The PDK used here is ASAP7 with modified .lib files: the timing, capacitance and power values were changed, while the .lef, .gds and wire RC files are unchanged. All results below are for the modified .lib, and differ from what the original PDK gives.

File: src/rtl/score_keeper.sv
// Score bookkeeping between the game-object controller and the seven-segment driver:
// saturating BCD/binary score, session high score and a registered segment word.
module score_keeper #(
  parameter int unsigned SCORE_DIV   = 4,
  parameter int unsigned BLINK_TICKS = 32
) (
  input  logic        clk,
  input  logic        rst,
  input  logic        game_clk,
  input  logic [1:0]  game_state,
  input  logic        mode,
  output logic [13:0] score,
  output logic [13:0] high_score,
  output logic        new_record,
  output logic [27:0] display_all
);

  typedef enum logic [1:0] {
    ST_READY = 2'd0,
    ST_RUN   = 2'd1,
    ST_OVER  = 2'd2
  } state_e;

  state_e      state_q, state_d;
  logic        gc_q;
  logic        tick_s;
  logic [7:0]  div_q, div_d;
  logic [7:0]  blink_q, blink_d;
  logic        blank_q, blank_d;
  logic [15:0] bcd_q, bcd_d;
  logic [15:0] hbcd_q, hbcd_d;
  logic [13:0] score_q, score_d;
  logic [13:0] high_q, high_d;
  logic        rec_q, rec_d;
  logic [27:0] disp_q, disp_d;

  function automatic logic [15:0] bcd_inc(input logic [15:0] v);
    logic [15:0] r;
    logic        carry;
    r     = v;
    carry = 1'b1;
    for (int i = 0; i < 4; i++) begin
      if (carry) begin
        if (r[4*i +: 4] == 4'd9) begin
          r[4*i +: 4] = 4'd0;
        end else begin
          r[4*i +: 4] = r[4*i +: 4] + 4'd1;
          carry       = 1'b0;
        end
      end else begin
        carry = 1'b0;
      end
    end
    return r;
  endfunction

  function automatic logic [6:0] seg7(input logic [3:0] d);
    case (d)
      4'd0:    seg7 = 7'h40;
      4'd1:    seg7 = 7'h79;
      4'd2:    seg7 = 7'h24;
      4'd3:    seg7 = 7'h30;
      4'd4:    seg7 = 7'h19;
      4'd5:    seg7 = 7'h12;
      4'd6:    seg7 = 7'h02;
      4'd7:    seg7 = 7'h78;
      4'd8:    seg7 = 7'h00;
      4'd9:    seg7 = 7'h10;
      default: seg7 = 7'h7F;
    endcase
  endfunction

  assign tick_s = game_clk & ~gc_q;

  // Phase FSM, scoring, record compare and blink control.
  always_comb begin
    state_d = state_q;
    div_d   = div_q;
    blink_d = blink_q;
    blank_d = blank_q;
    bcd_d   = bcd_q;
    hbcd_d  = hbcd_q;
    score_d = score_q;
    high_d  = high_q;
    rec_d   = rec_q;
    if (game_state == 2'd0) begin
      state_d = ST_READY;
      div_d   = 8'd0;
      bcd_d   = 16'd0;
      score_d = 14'd0;
      rec_d   = 1'b0;
    end else begin
      case (state_q)
        ST_READY: begin
          if (game_state == 2'd1) state_d = ST_RUN;
          else                    state_d = ST_READY;
        end
        ST_RUN: begin
          if (game_state == 2'd2) begin
            state_d = ST_OVER;
            blink_d = 8'd0;
            blank_d = 1'b0;
            if (score_q > high_q) begin
              high_d = score_q;
              hbcd_d = bcd_q;
              rec_d  = 1'b1;
            end else begin
              rec_d  = 1'b0;
            end
          end else if (game_state == 2'd1 && tick_s) begin
            // Divider wraps even when saturated; only the score holds.
            if (div_q == 8'(SCORE_DIV - 1)) begin
              div_d = 8'd0;
              if (bcd_q != 16'h9999) begin
                bcd_d   = bcd_inc(bcd_q);
                score_d = score_q + 14'd1;
              end else begin
                bcd_d   = bcd_q;
              end
            end else begin
              div_d = div_q + 8'd1;
            end
          end else begin
            state_d = ST_RUN;
          end
        end
        ST_OVER: begin
          if (game_state == 2'd1) begin
            state_d = ST_RUN;
            div_d   = 8'd0;
            bcd_d   = 16'd0;
            score_d = 14'd0;
            rec_d   = 1'b0;
          end else if (game_state == 2'd2 && tick_s) begin
            if (blink_q == 8'(BLINK_TICKS - 1)) begin
              blink_d = 8'd0;
              blank_d = ~blank_q;
            end else begin
              blink_d = blink_q + 8'd1;
            end
          end else begin
            state_d = ST_OVER;
          end
        end
        default: state_d = ST_READY;
      endcase
    end
  end

  // Segment word from the registered digits; blanking applies only to the live score.
  always_comb begin
    disp_d = 28'd0;
    if (!mode && state_q == ST_OVER && blank_q) begin
      disp_d = {4{7'h7F}};
    end else if (mode) begin
      disp_d = {seg7(hbcd_q[15:12]), seg7(hbcd_q[11:8]), seg7(hbcd_q[7:4]), seg7(hbcd_q[3:0])};
    end else begin
      disp_d = {seg7(bcd_q[15:12]), seg7(bcd_q[11:8]), seg7(bcd_q[7:4]), seg7(bcd_q[3:0])};
    end
  end

  // State and datapath registers.
  always_ff @(posedge clk or posedge rst) begin
    if (rst) begin
      state_q <= ST_READY;
      gc_q    <= 1'b0;
      div_q   <= 8'd0;
      blink_q <= 8'd0;
      blank_q <= 1'b0;
      bcd_q   <= 16'd0;
      hbcd_q  <= 16'd0;
      score_q <= 14'd0;
      high_q  <= 14'd0;
      rec_q   <= 1'b0;
      disp_q  <= {4{7'h40}};
    end else begin
      state_q <= state_d;
      gc_q    <= game_clk;
      div_q   <= div_d;
      blink_q <= blink_d;
      blank_q <= blank_d;
      bcd_q   <= bcd_d;
      hbcd_q  <= hbcd_d;
      score_q <= score_d;
      high_q  <= high_d;
      rec_q   <= rec_d;
      disp_q  <= disp_d;
    end
  end

  assign score       = score_q;
  assign high_score  = high_q;
  assign new_record  = rec_q;
  assign display_all = disp_q;

endmodule
File: config.mk
export PLATFORM = asap7
export DESIGN_NAME = score_keeper
export DESIGN_NICKNAME = d
export VERILOG_FILES = /design/src/rtl/score_keeper.sv
export SDC_FILE = /design/constraint.sdc
export NUM_CORES = 1
export LEC_CHECK = 0
export BUFFER_PORTS_ARGS = -buffer_cell BUFx2_ASAP7_75t_R
export CAP_MARGIN = 30
export CORE_ASPECT_RATIO = 1.4
export CORE_UTILIZATION = 50
export CORNER = WC
export DETAILED_ROUTE_END_ITERATION = 8
export PLACE_DENSITY = 0.73
export SLEW_MARGIN = 20
export SYNTH_ARGS = -nofsm -noshare
export SYNTH_HDL_FRONTEND = slang
export SYNTH_SLANG_ARGS = --single-unit
export WC_NLDM_LIB_FILES = /design/modified/asap7sc7p5t_AO_RVT_SS_nldm_211120.lib /design/modified/asap7sc7p5t_INVBUF_RVT_SS_nldm_220122.lib /design/modified/asap7sc7p5t_OA_RVT_SS_nldm_211120.lib /design/modified/asap7sc7p5t_SIMPLE_RVT_SS_nldm_211120.lib /design/modified/asap7sc7p5t_SEQ_RVT_SS_nldm_220123.lib
File: constraint.sdc
# times in ps, capacitances in fF
create_clock -name clk -period 620 [get_ports clk]
set_input_delay 31 -clock clk [delete_from_list [all_inputs] [get_ports clk]]
set_output_delay 31 -clock clk [all_outputs]
set_load 2 [all_outputs]
File: asap7_excerpts/config.mk
# Excerpt of asap7/config.mk
# The design's config.mk overrides what is set with ?=.
export DONT_USE_CELLS          = *x1p*_ASAP7* *xp*_ASAP7*
export DONT_USE_CELLS          += SDF* ICG*
export IO_PLACER_H             ?= M4
export IO_PLACER_V             ?= M5
export MIN_ROUTING_LAYER       ?= M2
export MIN_CLK_ROUTING_LAYER   ?= M4
export MAX_ROUTING_LAYER       ?= M7
File: asap7_excerpts/tech.lef
# Excerpt of asap7/lef/asap7_tech_1x_201209.lef
LAYER M2
  TYPE ROUTING ;
  DIRECTION HORIZONTAL ;
  WIDTH 0.018 ;
  PITCH 0.045 0.036 ;
END M2
LAYER M3
  TYPE ROUTING ;
  DIRECTION VERTICAL ;
  PITCH 0.036 ;
  WIDTH 0.018 ;
END M3
LAYER M4
  TYPE ROUTING ;
  DIRECTION HORIZONTAL ;
  PITCH 0.048 ;
  WIDTH 0.024 ;
END M4
LAYER M5
  TYPE ROUTING ;
  DIRECTION VERTICAL ;
  PITCH 0.048 ;
  WIDTH 0.024 ;
END M5
LAYER M6
  TYPE ROUTING ;
  DIRECTION HORIZONTAL ;
  PITCH 0.064 ;
  WIDTH 0.032 ;
END M6
LAYER M7
  TYPE ROUTING ;
  DIRECTION VERTICAL ;
  PITCH 0.064 ;
  WIDTH 0.032 ;
  TYPE ROUTING ;
  DIRECTION VERTICAL ;
END M7
# Excerpt of asap7/lef/asap7sc7p5t_28_R_1x_220121a.lef
SITE asap7sc7p5t
  CLASS CORE ;
  SIZE 0.054 BY 0.270 ;
END asap7sc7p5t
File: asap7_excerpts/setRC.tcl
# Excerpt of asap7/setRC.tcl
# Resistance in kohm and capacitance in fF, per um of wire. Final timing uses extracted values instead.
set_layer_rc -layer M2 -resistance 4.62311E-02 -capacitance 1.84542E-01
set_layer_rc -layer M3 -resistance 3.63251E-02 -capacitance 1.53955E-01
set_layer_rc -layer M4 -resistance 2.03083E-02 -capacitance 1.89434E-01
set_layer_rc -layer M5 -resistance 1.93005E-02 -capacitance 1.71593E-01
set_layer_rc -layer M6 -resistance 1.18619E-02 -capacitance 1.76146E-01
set_layer_rc -layer M7 -resistance 1.25311E-02 -capacitance 1.47030E-01
set_wire_rc -signal -resistance 3.23151E-02 -capacitance 1.73323E-01
set_wire_rc -clock -resistance 5.13971E-02 -capacitance 1.44549E-01
File: asap7_excerpts/modified/cells.lib
/* modified .lib: these are not the original PDK's values */
/* Excerpt of the modified library that the flow read. It holds, for a selection of cell families,
   the type with the most total area after synthesis of run 1. It also covers part of the worst
   setup path after synthesis of run 1. Delay tables are given for some arcs of that path, cut to
   the rows and columns near its slews and loads. Of an arc's conditions, only those that set its
   delay on the path are kept. The other tables are samples, cut to their first index points. All
   files have the units and conditions of the first. Everything else is left out. */
/* /design/modified/asap7sc7p5t_AO_RVT_SS_nldm_211120.lib (modified) */
library (asap7sc7p5t_AO_RVT_SS_nldm_211120) {
  delay_model : table_lookup;
  capacitive_load_unit (1,ff);
  leakage_power_unit : "1pW";
  time_unit : "1ps";
  voltage_unit : "1V";
  input_threshold_pct_fall : 50;
  input_threshold_pct_rise : 50;
  nom_voltage : 0.63;
  output_threshold_pct_fall : 50;
  output_threshold_pct_rise : 50;
  slew_lower_threshold_pct_fall : 10;
  slew_lower_threshold_pct_rise : 10;
  slew_upper_threshold_pct_fall : 90;
  slew_upper_threshold_pct_rise : 90;
  lu_table_template (delay_template_7x7_x1) {
    variable_1 : input_net_transition;
    variable_2 : total_output_net_capacitance;
  }
  power_lut_template (power_template_7x7_x1) {
    variable_1 : input_transition_time;
    variable_2 : total_output_net_capacitance;
  }
  cell (AO21x1_ASAP7_75t_R) {
    area : 0.08748;
    leakage_power () {
      value : 1611.53;
    }
    pin (Y) {
      direction : output;
      function : "(A1 * A2) + (B)";
      timing () {
        related_pin : "B";
        timing_sense : positive_unate;
        timing_type : combinational;
        when : "(!A1 * A2)";
        cell_rise (delay_template_7x7_x1) {
          index_1 ("10, 20, 40");
          index_2 ("0.72, 1.44, 2.88");
          values ( \
            "24.489, 30.1065, 40.8542", \
            "28.5041, 34.1166, 44.9036", \
            "34.9716, 40.6637, 51.463" \
          );
        }
      }
      internal_power () {
        related_pin : "B";
        when : "(!A1 * !A2)";
        rise_power (power_template_7x7_x1) {
          index_1 ("5, 10");
          index_2 ("0.72, 1.44");
          values ( \
            "0.0619255, 0.063957", \
            "0.0601318, 0.0622418" \
          );
        }
      }
    }
    pin (A1) {
      direction : input;
      capacitance : 0.473346;
    }
    pin (A2) {
      direction : input;
      capacitance : 0.485992;
    }
    pin (B) {
      direction : input;
      capacitance : 0.48681;
    }
  }
  cell (AO32x1_ASAP7_75t_R) {
    area : 0.11664;
    pin (Y) {
      direction : output;
      function : "(A1 * A2 * A3) + (B1 * B2)";
      timing () {
        related_pin : "B1";
        timing_sense : positive_unate;
        timing_type : combinational;
        when : "(A1 * A2 * !A3 * B2)";
        cell_rise (delay_template_7x7_x1) {
          index_1 ("10, 20, 40");
          index_2 ("0.72, 1.44");
          values ( \
            "39.2916, 46.4005", \
            "42.9944, 49.9659", \
            "50.2905, 57.253" \
          );
        }
      }
    }
    pin (A1) {
      direction : input;
      capacitance : 0.42962;
    }
    pin (A2) {
      direction : input;
      capacitance : 0.352226;
    }
    pin (A3) {
      direction : input;
      capacitance : 0.396662;
    }
    pin (B1) {
      direction : input;
      capacitance : 0.382161;
    }
    pin (B2) {
      direction : input;
      capacitance : 0.343246;
    }
  }
}
/* /design/modified/asap7sc7p5t_INVBUF_RVT_SS_nldm_220122.lib (modified) */
library (asap7sc7p5t_INVBUF_RVT_SS_nldm_211120) {
  lu_table_template (delay_template_7x7_x1) {
    variable_1 : input_net_transition;
    variable_2 : total_output_net_capacitance;
  }
  cell (BUFx2_ASAP7_75t_R) {
    area : 0.0729;
    leakage_power () {
      value : 3092.88;
    }
    pin (Y) {
      direction : output;
      function : "A";
      timing () {
        related_pin : "A";
        timing_sense : positive_unate;
        timing_type : combinational;
        cell_rise (delay_template_7x7_x1) {
          index_1 ("20, 40");
          index_2 ("1.44, 2.88");
          values ( \
            "30.4949, 35.8738", \
            "37.436, 42.8358" \
          );
        }
      }
    }
    pin (A) {
      direction : input;
      capacitance : 0.552085;
    }
  }
  cell (INVx1_ASAP7_75t_R) {
    area : 0.04374;
    leakage_power () {
      value : 1301.17;
    }
    pin (Y) {
      direction : output;
      function : "!A";
      timing () {
        related_pin : "A";
        timing_sense : negative_unate;
        timing_type : combinational;
        cell_rise (delay_template_7x7_x1) {
          index_1 ("40, 80, 160");
          index_2 ("1.44, 2.88");
          values ( \
            "31.6549, 43.5488", \
            "42.4818, 58.9103", \
            "56.476, 79.4312" \
          );
        }
      }
    }
    pin (A) {
      direction : input;
      capacitance : 0.567191;
    }
  }
}
/* /design/modified/asap7sc7p5t_OA_RVT_SS_nldm_211120.lib (modified) */
library (asap7sc7p5t_OA_RVT_SS_nldm_211120) {
  lu_table_template (delay_template_7x7_x1) {
    variable_1 : input_net_transition;
    variable_2 : total_output_net_capacitance;
  }
  power_lut_template (power_template_7x7_x1) {
    variable_1 : input_transition_time;
    variable_2 : total_output_net_capacitance;
  }
  cell (OA21x2_ASAP7_75t_R) {
    area : 0.10206;
    leakage_power () {
      value : 3593.78;
    }
    pin (Y) {
      direction : output;
      function : "(A1 * B) + (A2 * B)";
      timing () {
        related_pin : "A1";
        timing_sense : positive_unate;
        timing_type : combinational;
        cell_rise (delay_template_7x7_x1) {
          index_1 ("5, 10");
          index_2 ("1.44, 2.88, 5.76");
          values ( \
            "32.9151, 39.2395, 50.278", \
            "34.584, 40.9171, 51.9592" \
          );
        }
      }
      internal_power () {
        related_pin : "B";
        when : "(!A1 * A2)";
        rise_power (power_template_7x7_x1) {
          index_1 ("5, 10");
          index_2 ("1.44, 2.88");
          values ( \
            "0.0839689, 0.0876576", \
            "0.0827941, 0.0863528" \
          );
        }
      }
    }
    pin (A1) {
      direction : input;
      capacitance : 0.446314;
    }
    pin (A2) {
      direction : input;
      capacitance : 0.472344;
    }
    pin (B) {
      direction : input;
      capacitance : 0.462499;
    }
  }
}
/* /design/modified/asap7sc7p5t_SIMPLE_RVT_SS_nldm_211120.lib (modified) */
library (asap7sc7p5t_SIMPLE_RVT_SS_nldm_211120) {
  lu_table_template (delay_template_7x7_x1) {
    variable_1 : input_net_transition;
    variable_2 : total_output_net_capacitance;
  }
  cell (AND2x2_ASAP7_75t_R) {
    area : 0.08748;
    leakage_power () {
      value : 4652.43;
    }
    pin (Y) {
      direction : output;
      function : "(A * B)";
    }
    pin (A) {
      direction : input;
      capacitance : 0.375897;
    }
    pin (B) {
      direction : input;
      capacitance : 0.411926;
    }
  }
  cell (AND3x2_ASAP7_75t_R) {
    area : 0.10206;
    pin (Y) {
      direction : output;
      function : "(A * B * C)";
      timing () {
        related_pin : "A";
        timing_sense : positive_unate;
        timing_type : combinational;
        cell_rise (delay_template_7x7_x1) {
          index_1 ("20, 40, 80");
          index_2 ("2.88, 5.76");
          values ( \
            "48.465, 59.1986", \
            "54.6037, 65.3462", \
            "65.2891, 76.0584" \
          );
        }
      }
    }
    pin (A) {
      direction : input;
      capacitance : 0.460377;
    }
    pin (B) {
      direction : input;
      capacitance : 0.427965;
    }
    pin (C) {
      direction : input;
      capacitance : 0.455466;
    }
  }
  cell (MAJx2_ASAP7_75t_R) {
    area : 0.13122;
    leakage_power () {
      value : 2583.02;
    }
    pin (Y) {
      direction : output;
      function : "(A * B) + (A * C) + (B * C)";
      timing () {
        related_pin : "A";
        timing_sense : positive_unate;
        timing_type : combinational;
        cell_rise (delay_template_7x7_x1) {
          index_1 ("5, 10, 20");
          index_2 ("1.44, 2.88, 5.76");
          values ( \
            "32.0271, 37.9755, 48.2764", \
            "33.5678, 39.4996, 49.813", \
            "36.7968, 42.7156, 53.0094" \
          );
        }
      }
    }
    pin (A) {
      direction : input;
      capacitance : 0.46138;
    }
    pin (B) {
      direction : input;
      capacitance : 0.868371;
    }
    pin (C) {
      direction : input;
      capacitance : 0.732575;
    }
  }
  cell (NAND2x1_ASAP7_75t_R) {
    area : 0.08748;
    leakage_power () {
      value : 1723.63;
    }
    pin (Y) {
      direction : output;
      function : "(!A) + (!B)";
      timing () {
        related_pin : "A";
        timing_sense : negative_unate;
        timing_type : combinational;
        cell_rise (delay_template_7x7_x1) {
          index_1 ("5, 10, 20");
          index_2 ("0.72, 1.44");
          values ( \
            "13.4356, 17.6959", \
            "14.9114, 19.2082", \
            "18.0868, 22.3575" \
          );
        }
      }
    }
    pin (A) {
      direction : input;
      capacitance : 1.00814;
    }
    pin (B) {
      direction : input;
      capacitance : 1.00764;
    }
  }
  cell (NOR2x1_ASAP7_75t_R) {
    area : 0.08748;
    leakage_power () {
      value : 1366.06;
    }
    pin (Y) {
      direction : output;
      function : "(!A * !B)";
      timing () {
        related_pin : "A";
        timing_sense : negative_unate;
        timing_type : combinational;
        cell_rise (delay_template_7x7_x1) {
          index_1 ("5, 10, 20");
          index_2 ("0.72, 1.44, 2.88");
          values ( \
            "17.7098, 23.6154, 35.2977", \
            "19.7825, 25.732, 37.4623", \
            "23.3708, 29.3647, 41.1664" \
          );
        }
      }
    }
    pin (A) {
      direction : input;
      capacitance : 0.855587;
    }
    pin (B) {
      direction : input;
      capacitance : 0.869645;
    }
  }
  cell (OR2x2_ASAP7_75t_R) {
    area : 0.08748;
    pin (Y) {
      direction : output;
      function : "(A) + (B)";
      timing () {
        related_pin : "B";
        timing_sense : positive_unate;
        timing_type : combinational;
        cell_rise (delay_template_7x7_x1) {
          index_1 ("20, 40");
          index_2 ("1.44, 2.88");
          values ( \
            "28.1138, 32.9719", \
            "34.4339, 39.2741" \
          );
        }
      }
    }
    pin (A) {
      direction : input;
      capacitance : 0.392618;
    }
    pin (B) {
      direction : input;
      capacitance : 0.404061;
    }
  }
  cell (OR3x1_ASAP7_75t_R) {
    area : 0.08748;
    leakage_power () {
      value : 1598.31;
    }
    pin (Y) {
      direction : output;
      function : "(A) + (B) + (C)";
    }
    pin (A) {
      direction : input;
      capacitance : 0.455819;
    }
    pin (B) {
      direction : input;
      capacitance : 0.424049;
    }
    pin (C) {
      direction : input;
      capacitance : 0.424482;
    }
  }
  cell (TIEHIx1_ASAP7_75t_R) {
    area : 0.04374;
    leakage_power () {
      value : 1.19623;
    }
    pin (H) {
      direction : output;
      function : "1";
    }
  }
  cell (XNOR2x2_ASAP7_75t_R) {
    area : 0.16038;
    leakage_power () {
      value : 3739.15;
    }
    pin (Y) {
      direction : output;
      function : "(A * B) + (!A * !B)";
      timing () {
        related_pin : "A";
        timing_sense : positive_unate;
        timing_type : combinational;
        when : "B";
        cell_rise (delay_template_7x7_x1) {
          index_1 ("5, 10, 20");
          index_2 ("1.44, 2.88");
          values ( \
            "30.2923, 35.8828", \
            "31.5495, 37.1419", \
            "34.0272, 39.6094" \
          );
        }
      }
    }
    pin (A) {
      direction : input;
      capacitance : 0.938279;
    }
    pin (B) {
      direction : input;
      capacitance : 0.893143;
    }
  }
}
/* /design/modified/asap7sc7p5t_SEQ_RVT_SS_nldm_220123.lib (modified) */
library (asap7sc7p5t_SEQ_RVT_SS_nldm_220123) {
  lu_table_template (delay_template_7x7) {
    variable_1 : input_net_transition;
    variable_2 : total_output_net_capacitance;
  }
  power_lut_template (passive_power_template_7x1) {
    variable_1 : input_transition_time;
  }
  cell (DFFASRHQNx1_ASAP7_75t_R) {
    area : 0.37908;
    leakage_power () {
      value : 5245.75;
    }
    pin (QN) {
      direction : output;
      function : "IQN";
      timing () {
        related_pin : "CLK";
        timing_sense : non_unate;
        timing_type : rising_edge;
        cell_fall (delay_template_7x7) {
          index_1 ("5, 10");
          index_2 ("1.44, 2.88, 5.76");
          values ( \
            "93.2863, 108.05, 129.422", \
            "95.2137, 109.98, 131.337" \
          );
        }
      }
    }
    pin (CLK) {
      direction : input;
      capacitance : 0.347186;
      internal_power () {
        when : "(!D * !RESETN * !SETN * !QN)";
        rise_power (passive_power_template_7x1) {
          index_1 ("5, 10, 20");
          values ( \
            "0.120993, 0.120097, 0.118677" \
          );
        }
      }
    }
    pin (D) {
      direction : input;
      capacitance : 0.422249;
    }
    pin (RESETN) {
      direction : input;
      capacitance : 0.56322;
    }
    pin (SETN) {
      direction : input;
      capacitance : 0.821128;
    }
    ff (IQN,IQNN) {
      clear : "!SETN";
      clocked_on : "CLK";
      next_state : "!D";
      preset : "!RESETN";
    }
  }
}
Results with the modified .lib:
* Word-level counts from Yosys, hierarchy flattened
Memories as Yosys holds them, arrays and structs flattened. Index checks and enable logic that the tools add are counted. W data, S select, Z words.
Cells by class: $lt $le $gt $ge 1, equality and inequality tests 26, shifts and indexed selects 0, bitwise logic cells 4, div/mod/pow operators 0, add/subtract/negate cells 7, reduce and logical (&&, ||, !) cells 19, muxes and demuxes 74, multiply operators 0
Operator list (count):
- $mux W16 | 6
- $mux W14 | 6
- $mux W8 | 9
- $mux W28 | 2
- $mux W1 | 32
- $pmux W16 S2 | 1
- $pmux W8 S2 | 2
- $mux W4 | 7
- $pmux W14 S2 | 1
- $ne A3 B3 Y1 const B | 9
- $reduce_and A7 Y1 | 3
- $add A4 B1 Y4 const B | 4
- $add A8 B1 Y8 const B | 2
- $eq A4 B4 Y1 const B | 4
- $ne A16 B16 Y1 const B | 1
- $add A14 B1 Y14 const B | 1
- $gt A14 B14 Y1 | 1
- $reduce_and A6 Y1 | 2
- $mux W2 | 5
- $eq A8 B2 Y1 const B | 1
- $eq A8 B5 Y1 const B | 1
- $ne A2 B2 Y1 const B | 4
- $ne A4 B4 Y1 const B | 2
- $reduce_and A4 Y1 | 2
- other kinds (14) | 23
Storage, ports and cells: input bits 6, register bits after elaboration 109, memories 8, logic and storage cells 153, output and inout port bits 57, ROM bits 896, memory bits (writable) 0, bits in latches 0
Memories:
- (no name shown) | depth 16, bits a word 7, rd ports 1, clocked after memory_dff 0, write ports 0, line 58 | case (d)
- (no name shown) | depth 16, bits a word 7, rd ports 1, clocked after memory_dff 0, write ports 0, line 58
- (no name shown) | depth 16, bits a word 7, rd ports 1, clocked after memory_dff 0, write ports 0, line 58
- (no name shown) | depth 16, bits a word 7, rd ports 1, clocked after memory_dff 0, write ports 0, line 58
- (no name shown) | depth 16, bits a word 7, rd ports 1, clocked after memory_dff 0, write ports 0, line 58
- (no name shown) | depth 16, bits a word 7, rd ports 1, clocked after memory_dff 0, write ports 0, line 58
- 2 more memories

* Depth between registers and ports, before layout
Gate-level depths: netlist of run 1.
word-level depth 29, gate-level depth with buffers 10, depth with buffers taken out 7

* Worst setup path after synthesis of run 1
No wires, ideal clock.
path type register to register, start register bcd_q[7], end register score_q[2], in the netlist score[2], stages on the path, launching flop included 10, setup time 34.5 ps, data required time 585.5 ps, arrival 498.4 ps, period minus slack after synthesis 532.9 ps, path buffers 3, setup slack 87.1 ps, cell sequence DFFASRHQNx1 > INVx1 > AND5x1 > AND3x2 > OR2x2 > BUFx6f > BUFx4f > AO21x1 > AO32x1 > BUFx2
Between the ends: cells in the longest elaborated chain, start to end 3
RTL lines:
- start, declared | line 30 | logic [15:0] bcd_q, bcd_d;
- start signal, assigned | line 170 | bcd_q <= 16'd0;
- start signal, assigned | line 182 | bcd_q <= bcd_d;
- $ne A16 B16 Y1 | line 114 | if (bcd_q != 16'h9999) begin
- $ne A3 B3 Y1 (no source line)
- $reduce_and A6 Y1 (no source line)
- end signal, assigned | line 184 | score_q <= score_d;
- end, declared | line 32 | logic [13:0] score_q, score_d;
Every way passes these cells. A chain may end at the register's enable or synchronous reset.

* Worst setup path in the final report of run 1
start register score_q[12], in the netlist score[12], end register high_q[2], in the netlist high_score[2]
Between the ends: cells in the longest elaborated chain, start to end 2
RTL lines:
- $gt A14 B14 Y1 | line 103 | if (score_q > high_q) begin
- $reduce_and A4 Y1 (no source line)
- end signal, assigned | line 185 | high_q <= high_d;
- end, declared | line 33 | logic [13:0] high_q, high_d;
Every way passes these cells.

* Use of the excerpt's cells after synthesis of run 1
Cells by type:
- DFFASRHQNx1 | count 109, area of all instances 41.320 sq um
- OA21x2 | count 67, area of all instances 6.838 sq um
- AO21x1 | count 64, area of all instances 5.599 sq um
- OR3x1 | count 50, area of all instances 4.374 sq um
- INVx1 | count 99, area of all instances 4.330 sq um
- NAND2x1 | count 49, area of all instances 4.287 sq um
- BUFx2 | count 44, area of all instances 3.208 sq um
- AND2x2 | count 34, area of all instances 2.974 sq um
- XNOR2x2 | count 17, area of all instances 2.726 sq um
- NOR2x1 | count 20, area of all instances 1.750 sq um
- OR2x2 | count 17, area of all instances 1.487 sq um
- AO32x1 | count 10, area of all instances 1.166 sq um
- MAJx2 | count 3, area of all instances 0.394 sq um
- AND3x2 | count 1, area of all instances 0.102 sq um
- TIEHIx1 | count 1, area of all instances 0.044 sq um
- types not in the excerpt (22) | count 158, area of all instances 18.779 sq um
- total | count 743, area of all instances 99.377 sq um

* Cell delays on the worst setup path before layout of run 1
No wires, ideal clock.
Launch: path type register to register, launch clock arrival 0.0 ps
Arc by arc:
- DFFASRHQNx1 | arc CLK -> QN, edges rise -> fall, input slew 0.0 ps, load 4.72 fF, arc delay 119.8 ps, output arrival 119.8 ps
- INVx1 | arc A -> Y, edges fall -> rise, input slew 80.4 ps, load 2.68 fF, arc delay 56.7 ps, output arrival 176.5 ps
- AND5x1 | arc A -> Y, edges rise -> rise, input slew 68.3 ps, load 2.29 fF, arc delay 75.0 ps, output arrival 251.5 ps
- AND3x2 | arc A -> Y, edges rise -> rise, input slew 46.3 ps, load 3.41 fF, arc delay 58.3 ps, output arrival 309.8 ps
- OR2x2 | arc B -> Y, edges rise -> rise, input slew 35.7 ps, load 1.22 fF, arc delay 32.3 ps, output arrival 342.1 ps
- BUFx6f | arc A -> Y, edges rise -> rise, input slew 14.7 ps, load 4.09 fF, arc delay 26.3 ps, output arrival 368.4 ps
- BUFx4f | arc A -> Y, edges rise -> rise, input slew 16.4 ps, load 6.04 fF, arc delay 33.8 ps, output arrival 402.2 ps
- AO21x1 | arc B -> Y, edges rise -> rise, input slew 27.9 ps, load 0.38 fF, arc delay 28.4 ps, output arrival 430.6 ps
- AO32x1 | arc B1 -> Y, edges rise -> rise, input slew 15.7 ps, load 0.55 fF, arc delay 39.8 ps, output arrival 470.3 ps
- BUFx2 | arc A -> Y, edges rise -> rise, input slew 24.0 ps, load 0.42 fF, arc delay 28.1 ps, output arrival 498.4 ps
At the end point: arrival 498.4 ps, data required time 585.5 ps, setup slack 87.1 ps

Results with the modified .lib:
==> impl_results.md, run 1 <==
- Syn Std Cell Area: 99.4 µm²
- Maxcap violations: 0
- Max clock buf depth: 2
- Initial DRT Pass Iterations: 3
- Most common cell on crit path: OR4x1
- Post-synthesis adder-cell area fraction: 0.396%
- Total buffers and inverters traversed by the critical path: 2
- Synth area leaders: DFFASRHQNx1 (42%), OA21x2 (6.9%), AO21x1 (5.6%)
- Number of global-route vias before repair: 6,539
- Mean Syn Cell Area: 0.134 µm²
- Worst setup EP type: flip-flop
- Share of layout cells above drive strength 1: 32.5%
- Row cnt: 61
- Slew margin rel.: 49.1%
- Antenna-violating nets left: 0
- Crit path time final: 559 ps
- Startpoint types: flip-flop
- Slowest stage delay, CP: 135 ps
- WL final: 1.92 mm
- XOR/XNOR share of the synthesized area: 4.68%
- Number of fill cells: 1,107
- Seq/Total Area, Yosys: 41.6%
- Die H: 18.7 µm
- First-pass GRT wire length: 3.12 mm
- Pwr Density: 5260 nW/µm²
- Slowest-stage cell, CP: DFFASRHQNx1
- Setup TNS: 0 ps
- Peak VDD IR: 1.44 mV
- CTS buffer count: 9
- Largest family of logic cells by synthesized area: compound AO/OA/AOI/OAI gates
- Largest net degree at the start of global routing: 45
- Clock sink total: 109
- Post-CTS Setup Inserts: 0
- CTS clk-pin slew, worst paths: 43 ps
- Simple-gate share of the synthesized area: 19.8%
- Vias per inst: 6.82
- Nets: 920
- DIE AREA: 260 µm²
- Critical path's top delay family: simple AND/OR/NAND/NOR gates
- Area occupied by multi-input gates: 49.5 µm²
- Gr usage total: 9.18%
- Post-route clock period utilization: 90.2%
- DRC errors left: 0
- Fmax: 1.79 GHz
- H-tree depth: 3
- CP Cell Sequence: XOR2x2 > OR4x1 > OR4x1 > INVx1 > AO21x1 > BUFx2 > OR3x1 > OA21x2
- RSZ-0062 raised after global routing: no
- Status: completed
- Die X: 13.9 µm
- I/O Pins: 63
- Hpwl dp: 1.41 mm
- Fin. Hold Viols: 0
- Clk_skew: 8.74 ps
- Clk root buf: BUFx4
- Min-Delay Path Class: in -> async
- Initial core utilization: 50.8%
- I/O Buffers: 62
- Post-synth top area share: 41.6%
- WS Path Type: reg -> reg
- Core area: 196 µm²
- DR WL/cell: 1.84 µm
- Crit Path Max Fanout: 20
- GPL Wtd Cong: 0.571
- LEAKAGE: 1.54 µW
- Cells after Synth: 743
- Synth warn: 1
- Ant diodes: 0
- Max-slew violation count: 0
- Total power: 595 µW
- Final setup violation count: 0
- Worst-Skew Late Latency: 102 ps
- Synth Register Bits: 109
- CTS tree: built
- Compound-Gate Fraction of Synth Area: 24.9%
- Reg area: 41.3 µm²
- Final hold slack: 12.9 ps
- Arrival time at the worst endpoint: 633 ps
- Via count: 7,092
- Tightest Pin Transition: 163 ps
- Critical Path RT: 693 ps
- DRT iter0 DRCs: 215
- Cell taking the most area after synthesis: DFFASRHQNx1
- GRT overflow: 0
- Yosys cell types: 37
- Area delta synth->final: 13.8%
## placed cells by master, fill, tap and decap left out, drive strengths merged, types with 4 or more instances in the layout
cell / instances
OAI21: 29
OA21: 67
AND4: 6
AO221: 7
AOI22: 7
AO21: 64
TIEHI: 109
BUF: 112
OR5: 5
XNOR2: 17
AND3: 17
NOR2: 22
OA211: 14
OR3: 50
XOR2: 12
AOI21: 19
INV: 110
AO22: 6
NAND2: 49
AO32: 10
AO33: 4
DFFASRHQN: 109
AND2: 35
OR4: 10
OR2: 17
## synth_stat cells
master,number
OR5x1,5
TIEHIx1,1
OR3x1,50
NOR3x1,2
OAI21x1,29
BUFx2,44
XNOR2x2,17
AO32x1,10
AOI22x1,7
AND2x4,1
AO21x1,64
AND5x1,3
OA222x2,2
OR4x1,10
AOI21x1,19
NOR2x1,20
AND4x1,6
AND3x1,16
OR2x2,17
XOR2x2,12
AO22x1,6
AND3x2,1
OA21x2,67
BUFx6f,1
AND2x2,34
DFFASRHQNx1,109
BUFx3,4
AOI211x1,1
AO33x2,4
NAND2x1,49
INVx1,99
INVx2,6
OA211x2,14
AO221x1,7
NOR2x2,2
BUFx4f,1
MAJx2,3
## final timing paths
kind,from,endpoint,slack (ps),depth (start not counted)
max reg2reg,score[12],high_score[2],61,8
min reg2reg,blink_q[3],blink_q[3],104,2
max in group asynchronous,rst,gc_q,433,5
min,rst,bcd_q[6],13,4
max,score[12],high_score[2],61,8
min in group clk,game_clk,gc_q,13,4
## worst min-delay path: cells and delay by family
family                 cells  cell delay, ps
buffers and inverters      4             141
## state kept, by name, summed over array words and instances, names as in the netlist
register / flops
state_q: 2
gc_q: 1
blink_q: 8
hbcd_q: 16
new_record: 1
blank_q: 1
high_score: 14
div_q: 8
bcd_q: 16
display_all: 28
score: 14
## report_power, final
| group | switching [µW] | internal (µW) | leakage [µW] |
|---|---|---|---|
| sequential | 58.6 | 128 | 0.322 |
| combinational | 187 | 145 | 1.17 |
| clock | 49.2 | 24.9 | 0.0523 |
| total | 295 | 298 | 1.54 |
## area by class of cell
cell class | count | share of cell area (%)
clock buffers | 10 | 1.20
clock inverters | 5 | 0.361
inverters | 105 | 4.18
multi-input cells | 478 | 43.8
flip-flops and latches | 109 | 36.5
well taps | 122 | 3.15
tie cells | 109 | 4.22
repair buffers | 102 | 6.59
## per-layer routing
layer	share of wire, %	wire (µm)	GRT usage (%)
M6	0	0	0
M5	2.8	54	2.59
M2	35	672	19.3
M3	55	1050	20.5
M4	7.2	138	2.17
M7	0	0	0
## metrics by stage
stage | cell area [µm²] | std cells | worst slack (ps) | utilization, %
after floorplan | 104 | 851 | 87.1 | -
after global placement | 111 | 1016 | 69.7 | 56.6
after detailed placement | 111 | 1016 | 70.7 | 56.6
after CTS | 113 | 1040 | 65.6 | 57.8
after global routing | 113 | 1040 | 47.7 | 57.8
final | 113 | 1040 | 60.9 | 57.8
## cells by family (layout without fill, tap and decap cells)
logic type               Yosys count  count (layout)
other                              1             109
buffers and inverters            155             222
AND/OR/NAND/NOR                  216             216
flip-flops                       109             109
XOR/XNOR                          29              29
adder cells (fa/ha/maj)            3               3
AO/OA/AOI/OAI                    230             230
## repair_timing
action	in CTS	in global routing
hold buffers	9	0
endpoints found under the setup margin	0	0
hold endpoints to repair	44	0
gates resized for setup	0	0
Power figures use the tool's default switching activity.
==> inputs of run 2 (changes only) <==
--- a/config.mk
+++ b/config.mk
@@ -11,7 +11,7 @@
 export CORE_UTILIZATION = 50
 export CORNER = WC
 export DETAILED_ROUTE_END_ITERATION = 8
-export PLACE_DENSITY = 0.73
+export PLACE_DENSITY = 0.7
 export SLEW_MARGIN = 20
 export SYNTH_ARGS = -nofsm -noshare
 export SYNTH_HDL_FRONTEND = slang
==> constraint.sdc (replaced) <==
# times in ps, capacitances in fF
create_clock -name clk -period 570 [get_ports clk]
set_input_delay 28.5 -clock clk [delete_from_list [all_inputs] [get_ports clk]]
set_output_delay 28.5 -clock clk [all_outputs]
set_load 2 [all_outputs]
Results with the modified .lib:
==> impl_results.md, run 2 (synthesis gave the netlist of run 1 again) <==
- Fin util: 58.2%
- M2 Wirelength: 659 µm
- Largest net degree at the start of global routing: 41
- Antenna-violating nets left: 0
- H-tree depth: 3
- Share of layout cells above drive strength 1: 33.5%
- Critical path's top delay family: simple AND/OR/NAND/NOR gates
- Flop-to-flop setup slack: 20 ps
- Min-Delay Path Class: in -> async
- Hpwl dp: 1.48 mm
- Comb pwr share: 57.2%
- Area delta synth->final: 14.6%
- Peak VDD IR: 1.48 mV
- Fin. Hold Viols: 0
- Most common cell on crit path: OR4x1
- Post-CTS sizing: 0
- GPL Wtd Cong: 0.589
- Row cnt: 61
- Switching share of total power: 49.9%
- Initial DRT Pass Iterations: 4
- WS Path Type: reg -> reg
- Clk root buf: BUFx4
- Core area: 196 µm²
- Tightest Pin Transition: 152 ps
- Cell Int Power: 321 µW
- Die X: 13.9 µm
- DRT iter0 DRCs: 196
- Ant diodes: 0
- LEAKAGE: 1.56 µW
- Maxcap violations: 0
- Post-route clock period utilization: 96.5%
- CP Cell Sequence: OR5x1 > OR4x1 > OR3x1 > OR4x1 > NOR3x1 > XNOR2x2 > AND2x4
- Seq pwr share: 31.5%
- Pwr Density: 5660 nW/µm²
- Commonest non-fill, non-tap cell in the layout: BUFx2
- Clk_skew: 7.50 ps
- Routed wl M4: 171 µm
- Number of global-route vias before repair: 6,782
- Via count: 7,357
- Total buffers and inverters traversed by the critical path: 0
- First-pass GRT wire length: 3.18 mm
- Setup ws final: 19.9 ps
- Pre-CTS setup slack: 23.3 ps
- Worst-Skew Late Latency: 101 ps
- R2R Path End: score[13]
- RSZ-0062 raised after global routing: no
- Startpoint types: flip-flop
- RR Startpoint: score[3]
- Crit path time final: 550 ps
- Max-slew violation count: 0
- FF-to-FF path depth: 7
- Die H: 18.7 µm
- Most frequent cells in the layout: BUFx2 (115), DFFASRHQNx1 (109), TIEHIx1 (109), INVx1 (98), OA21x2 (67)
- Nets: 934
- Critical Path RT: 641 ps
- Number of fill cells: 1,054
- Worst setup EP type: flip-flop
- Setup TNS: 0 ps
- Gr usage total: 9.29%
- CTS buffer count: 9
- I/O Pins: 63
- Final setup violation count: 0
- DIE AREA: 260 µm²
- WL final: 1.96 mm
- CTS tree: built
- Slowest stage delay, CP: 120 ps
- Max FFs per register: 28
- I/O Buffers: 62
- Final hold slack: 7.09 ps
- DR WL/cell: 1.86 µm
- Status: completed
- Initial core utilization: 50.8%
- DRC errors left: 0
- M3 WL: 1.08 mm
- Max clock buf depth: 2
- Clock sink total: 109
- Arrival time at the worst endpoint: 621 ps
- CTS clk-pin slew, worst paths: 44 ps
- Fmax: 1.82 GHz
- Vias per inst: 6.98
- GRT overflow: 0
- Slowest-stage cell, CP: DFFASRHQNx1
- Crit Path Max Fanout: 4
- Slew margin rel.: 52.7%
- Worst Setup SP: score[3]
- Clk pwr share: 11.3%
- Total power: 645 µW
- Psw: 322 µW
## run 2: cell types whose count changed in the layout (fill, tap and decap cells not counted), sizes merged
cell	change
BUF	+15
INV	-1
## run 2: how the worst max path moves through the flow
stage	end	slack, ps	cells past startpoint
final	score[13]	20	7
after CTS	score[13]	13	7
after detailed placement	score[13]	23	7
after global placement	score[13]	33	7
after floorplan	score[2]	37	9
after global routing	score[13]	8	7
## run 2: metal layers
metal	up-vias	track usage, %	share of wire, %
M4	52	2.05	8.7
M2	4121	19.2	34
M5	0	2.26	2.3
M1	2774	-	-
M3	410	21.3	55
M6	0	0	0
M7	-	0	0
## run 2: cell type report
class                   count  area, µm²  area share, %
clock inverters             4      0.321          0.282
repair buffers            116       8.49           7.45
well taps                 122       3.56           3.12
inverters                 105       4.72           4.15
flip-flops and latches    109       41.3           36.3
clock buffers              11       1.20           1.05
multi-input cells         478       49.5           43.5
tie cells                 109       4.77           4.19
## run 2: repair_timing
item | CTS | global route
endpoints found under the hold margin | 39 | 0
endpoints found under the setup margin | 0 | 2
hold buffers | 9 | 0
setup buffers | 0 | 3
## run 2: power groups by stage
stage          Clock (µW)  Sequential (µW)  Combinational, µW
2_1_floorplan           0              184                316
3_3_place_gp            0              203                359
3_5_place_dp            0              206                365
4_1_cts              73.2              203                367
5_1_grt              78.5              208                391
6_report             72.8              203                369
## run 2: metrics by stage
stage                     area [µm²]  std cells
final                            114       1054
after global routing             114       1054
after CTS                        114       1051
after detailed placement         111       1027
after global placement           111       1027
after floorplan                  104        851
## run 2: worst reg2reg max path: stages, from the launching register on
cell and delay [ps]:
DFFASRHQNx1 120, OR5x1 88, OR4x1 78, OR3x1 49, OR4x1 72, NOR3x1 44, XNOR2x2 47, AND2x4 25
==> inputs of run 3 (changes only) <==
--- a/config.mk
+++ b/config.mk
@@ -8,10 +8,11 @@
 export BUFFER_PORTS_ARGS = -buffer_cell BUFx2_ASAP7_75t_R
 export CAP_MARGIN = 30
 export CORE_ASPECT_RATIO = 1.4
-export CORE_UTILIZATION = 50
+export CORE_UTILIZATION = 61
 export CORNER = WC
 export DETAILED_ROUTE_END_ITERATION = 8
-export PLACE_DENSITY = 0.7
+export MAX_ROUTING_LAYER = M5
+export PLACE_DENSITY = 0.83
 export SLEW_MARGIN = 20
 export SYNTH_ARGS = -nofsm -noshare
 export SYNTH_HDL_FRONTEND = slang
Results with the modified .lib:
==> impl_results.md, run 3 (synthesis gave the netlist of run 1 again) <==
- Status: completed
- Gr usage total: 13.7%
- Seq pwr share: 31.7%
- CTS Hold Bufs: 9
- Post-route clock period utilization: 97.1%
- CTS tree: built
- Worst setup EP type: flip-flop
- CTS clk-pin slew, worst paths: 44 ps
- Number of global-route vias before repair: 6,686
- GPL Wtd Cong: 0.601
- Final hold slack: 11.0 ps
- Total buffers and inverters traversed by the critical path: 0
- Crit Path Max Fanout: 8
- Most frequent cells in the layout: DFFASRHQNx1 (109), TIEHIx1 (109), BUFx2 (107), INVx1 (98), OA21x2 (67)
- Critical path's top delay family: simple AND/OR/NAND/NOR gates
- Initial core utilization: 62.3%
- RR Startpoint: score[1]
- Setup ws final: 16.6 ps
- Flop-to-flop setup slack: 17 ps
- DRC errors left: 0
- WS Path Type: reg -> reg
- Share of layout cells above drive strength 1: 33.0%
- CP Cell Sequence: OR5x1 > OR4x1 > OR3x1 > OR4x1 > NOR3x1 > XNOR2x2 > AND2x4
- DIE AREA: 219 µm²
- Post-CTS Setup Inserts: 0
- Largest net degree at the start of global routing: 49
- Max-slew violation count: 0
- Cell Int Power: 317 µW
- Clk_skew: 8.30 ps
- Die X: 12.8 µm
- WL final: 1.91 mm
- Row cnt: 55
- Critical Path RT: 642 ps
- Fin. Hold Viols: 0
- Fin util: 70.8%
- Startpoint types: flip-flop
- Slowest stage delay, CP: 137 ps
- Maxcap violations: 0
- DRT iter0 DRCs: 205
- Hold endpoint: gc_q
- H-tree depth: 3
- First-pass GRT wire length: 3.11 mm
- Final setup violation count: 0
- Post-route cell area: 113 µm²
- DP Area: 111 µm²
- M2 Wirelength: 612 µm
- M3 WL: 1.06 mm
- Die H: 17.1 µm
- Clk pwr share: 11.1%
- I/O Buffers: 62
- Antenna-violating nets left: 0
- Initial DRT Pass Iterations: 4
- R2R Path End: score[13]
- Core area: 160 µm²
- Nets: 928
- Psw: 322 µW
- Via count: 7,248
- Clk root buf: BUFx4
- Area delta synth->final: 13.7%
- Clock sink total: 109
- Post-CTS sizing: 0
- Slew margin rel.: 47.8%
- Pre-CTS setup slack: 29.5 ps
- Setup TNS: 0 ps
- Tightest Pin Transition: 167 ps
- CTS buffer count: 9
- Most common cell on crit path: OR4x1
- Routed wl M4: 203 µm
- Max FFs per register: 28
- RSZ-0062 raised after global routing: no
- Vias per inst: 7.00
- Hpwl dp: 1.45 mm
- Peak VDD IR: 2.69 mV
- Max clock buf depth: 2
- Min-Delay Path Class: in -> reg
- Arrival time at the worst endpoint: 625 ps
- Worst-Skew Late Latency: 99 ps
- DR WL/cell: 1.84 µm
- Fmax: 1.81 GHz
- Ant diodes: 0
- Comb pwr share: 57.2%
- Pwr Density: 5660 nW/µm²
- Crit path time final: 553 ps
- Number of fill cells: 848
- I/O Pins: 63
- Hold Crit Start: game_clk
- Slowest-stage cell, CP: DFFASRHQNx1
- WHS Path Cells: 4
- FF-to-FF path depth: 7
- Switching share of total power: 50.2%
- LEAKAGE: 1.55 µW
- GRT overflow: 0
## run 3: per-layer routing
layer  share of wire, %  GRT usage (%)
M5                  1.8           2.02
M7                    0              -
M2                   32           23.3
M6                    0              -
M4                   11           1.85
M3                   55           23.8
## run 3: worst reg2reg max path, stage delays in order (launching register included)
cell,delay [ps]
DFFASRHQNx1,137
OR5x1,89
OR4x1,66
OR3x1,46
OR4x1,73
NOR3x1,44
XNOR2x2,47
AND2x4,25
## run 3: per-stage QoR
step                total power, µW  instances
global placement                558       1012
floorplan                       500        851
finish                          640       1036
CTS                             639       1036
detailed placement              569       1012
global route                    671       1036
## run 3: worst max path at each step
| stage | from | end | slack [ps] | depth (start not counted) |
|---|---|---|---|---|
| 2_1_floorplan | bcd_q[7] | score[2] | 37 | 9 |
| 3_3_place_gp | state_q[0] | bcd_q[7] | 41 | 7 |
| 3_5_place_dp | score[1] | score[13] | 30 | 7 |
| 4_1_cts | score[1] | score[13] | 22 | 7 |
| 5_1_grt | score[1] | score[13] | 9 | 7 |
| 6_report | score[1] | score[13] | 17 | 7 |
## run 3: power by group through the flow
stage | Sequential, µW | Combinational, µW | Clock [µW]
5_1_grt | 208 | 387 | 76.4
3_3_place_gp | 203 | 355 | 0
6_report | 203 | 366 | 71.2
4_1_cts | 202 | 366 | 71.5
3_5_place_dp | 205 | 363 | 0
2_1_floorplan | 184 | 316 | 0
## run 3: cell type report
cell class / count / area, µm² / share of cell area [%]
Clock buffer: 9 / 0.919 / 0.813
Clock inverter: 6 / 0.496 / 0.439
Inverter: 105 / 4.72 / 4.18
Multi-Input combinational cell: 478 / 49.5 / 43.8
Sequential cell: 109 / 41.3 / 36.6
Tap cell: 110 / 3.21 / 2.84
Tie cell: 109 / 4.77 / 4.22
Timing Repair Buffer: 110 / 8.09 / 7.16
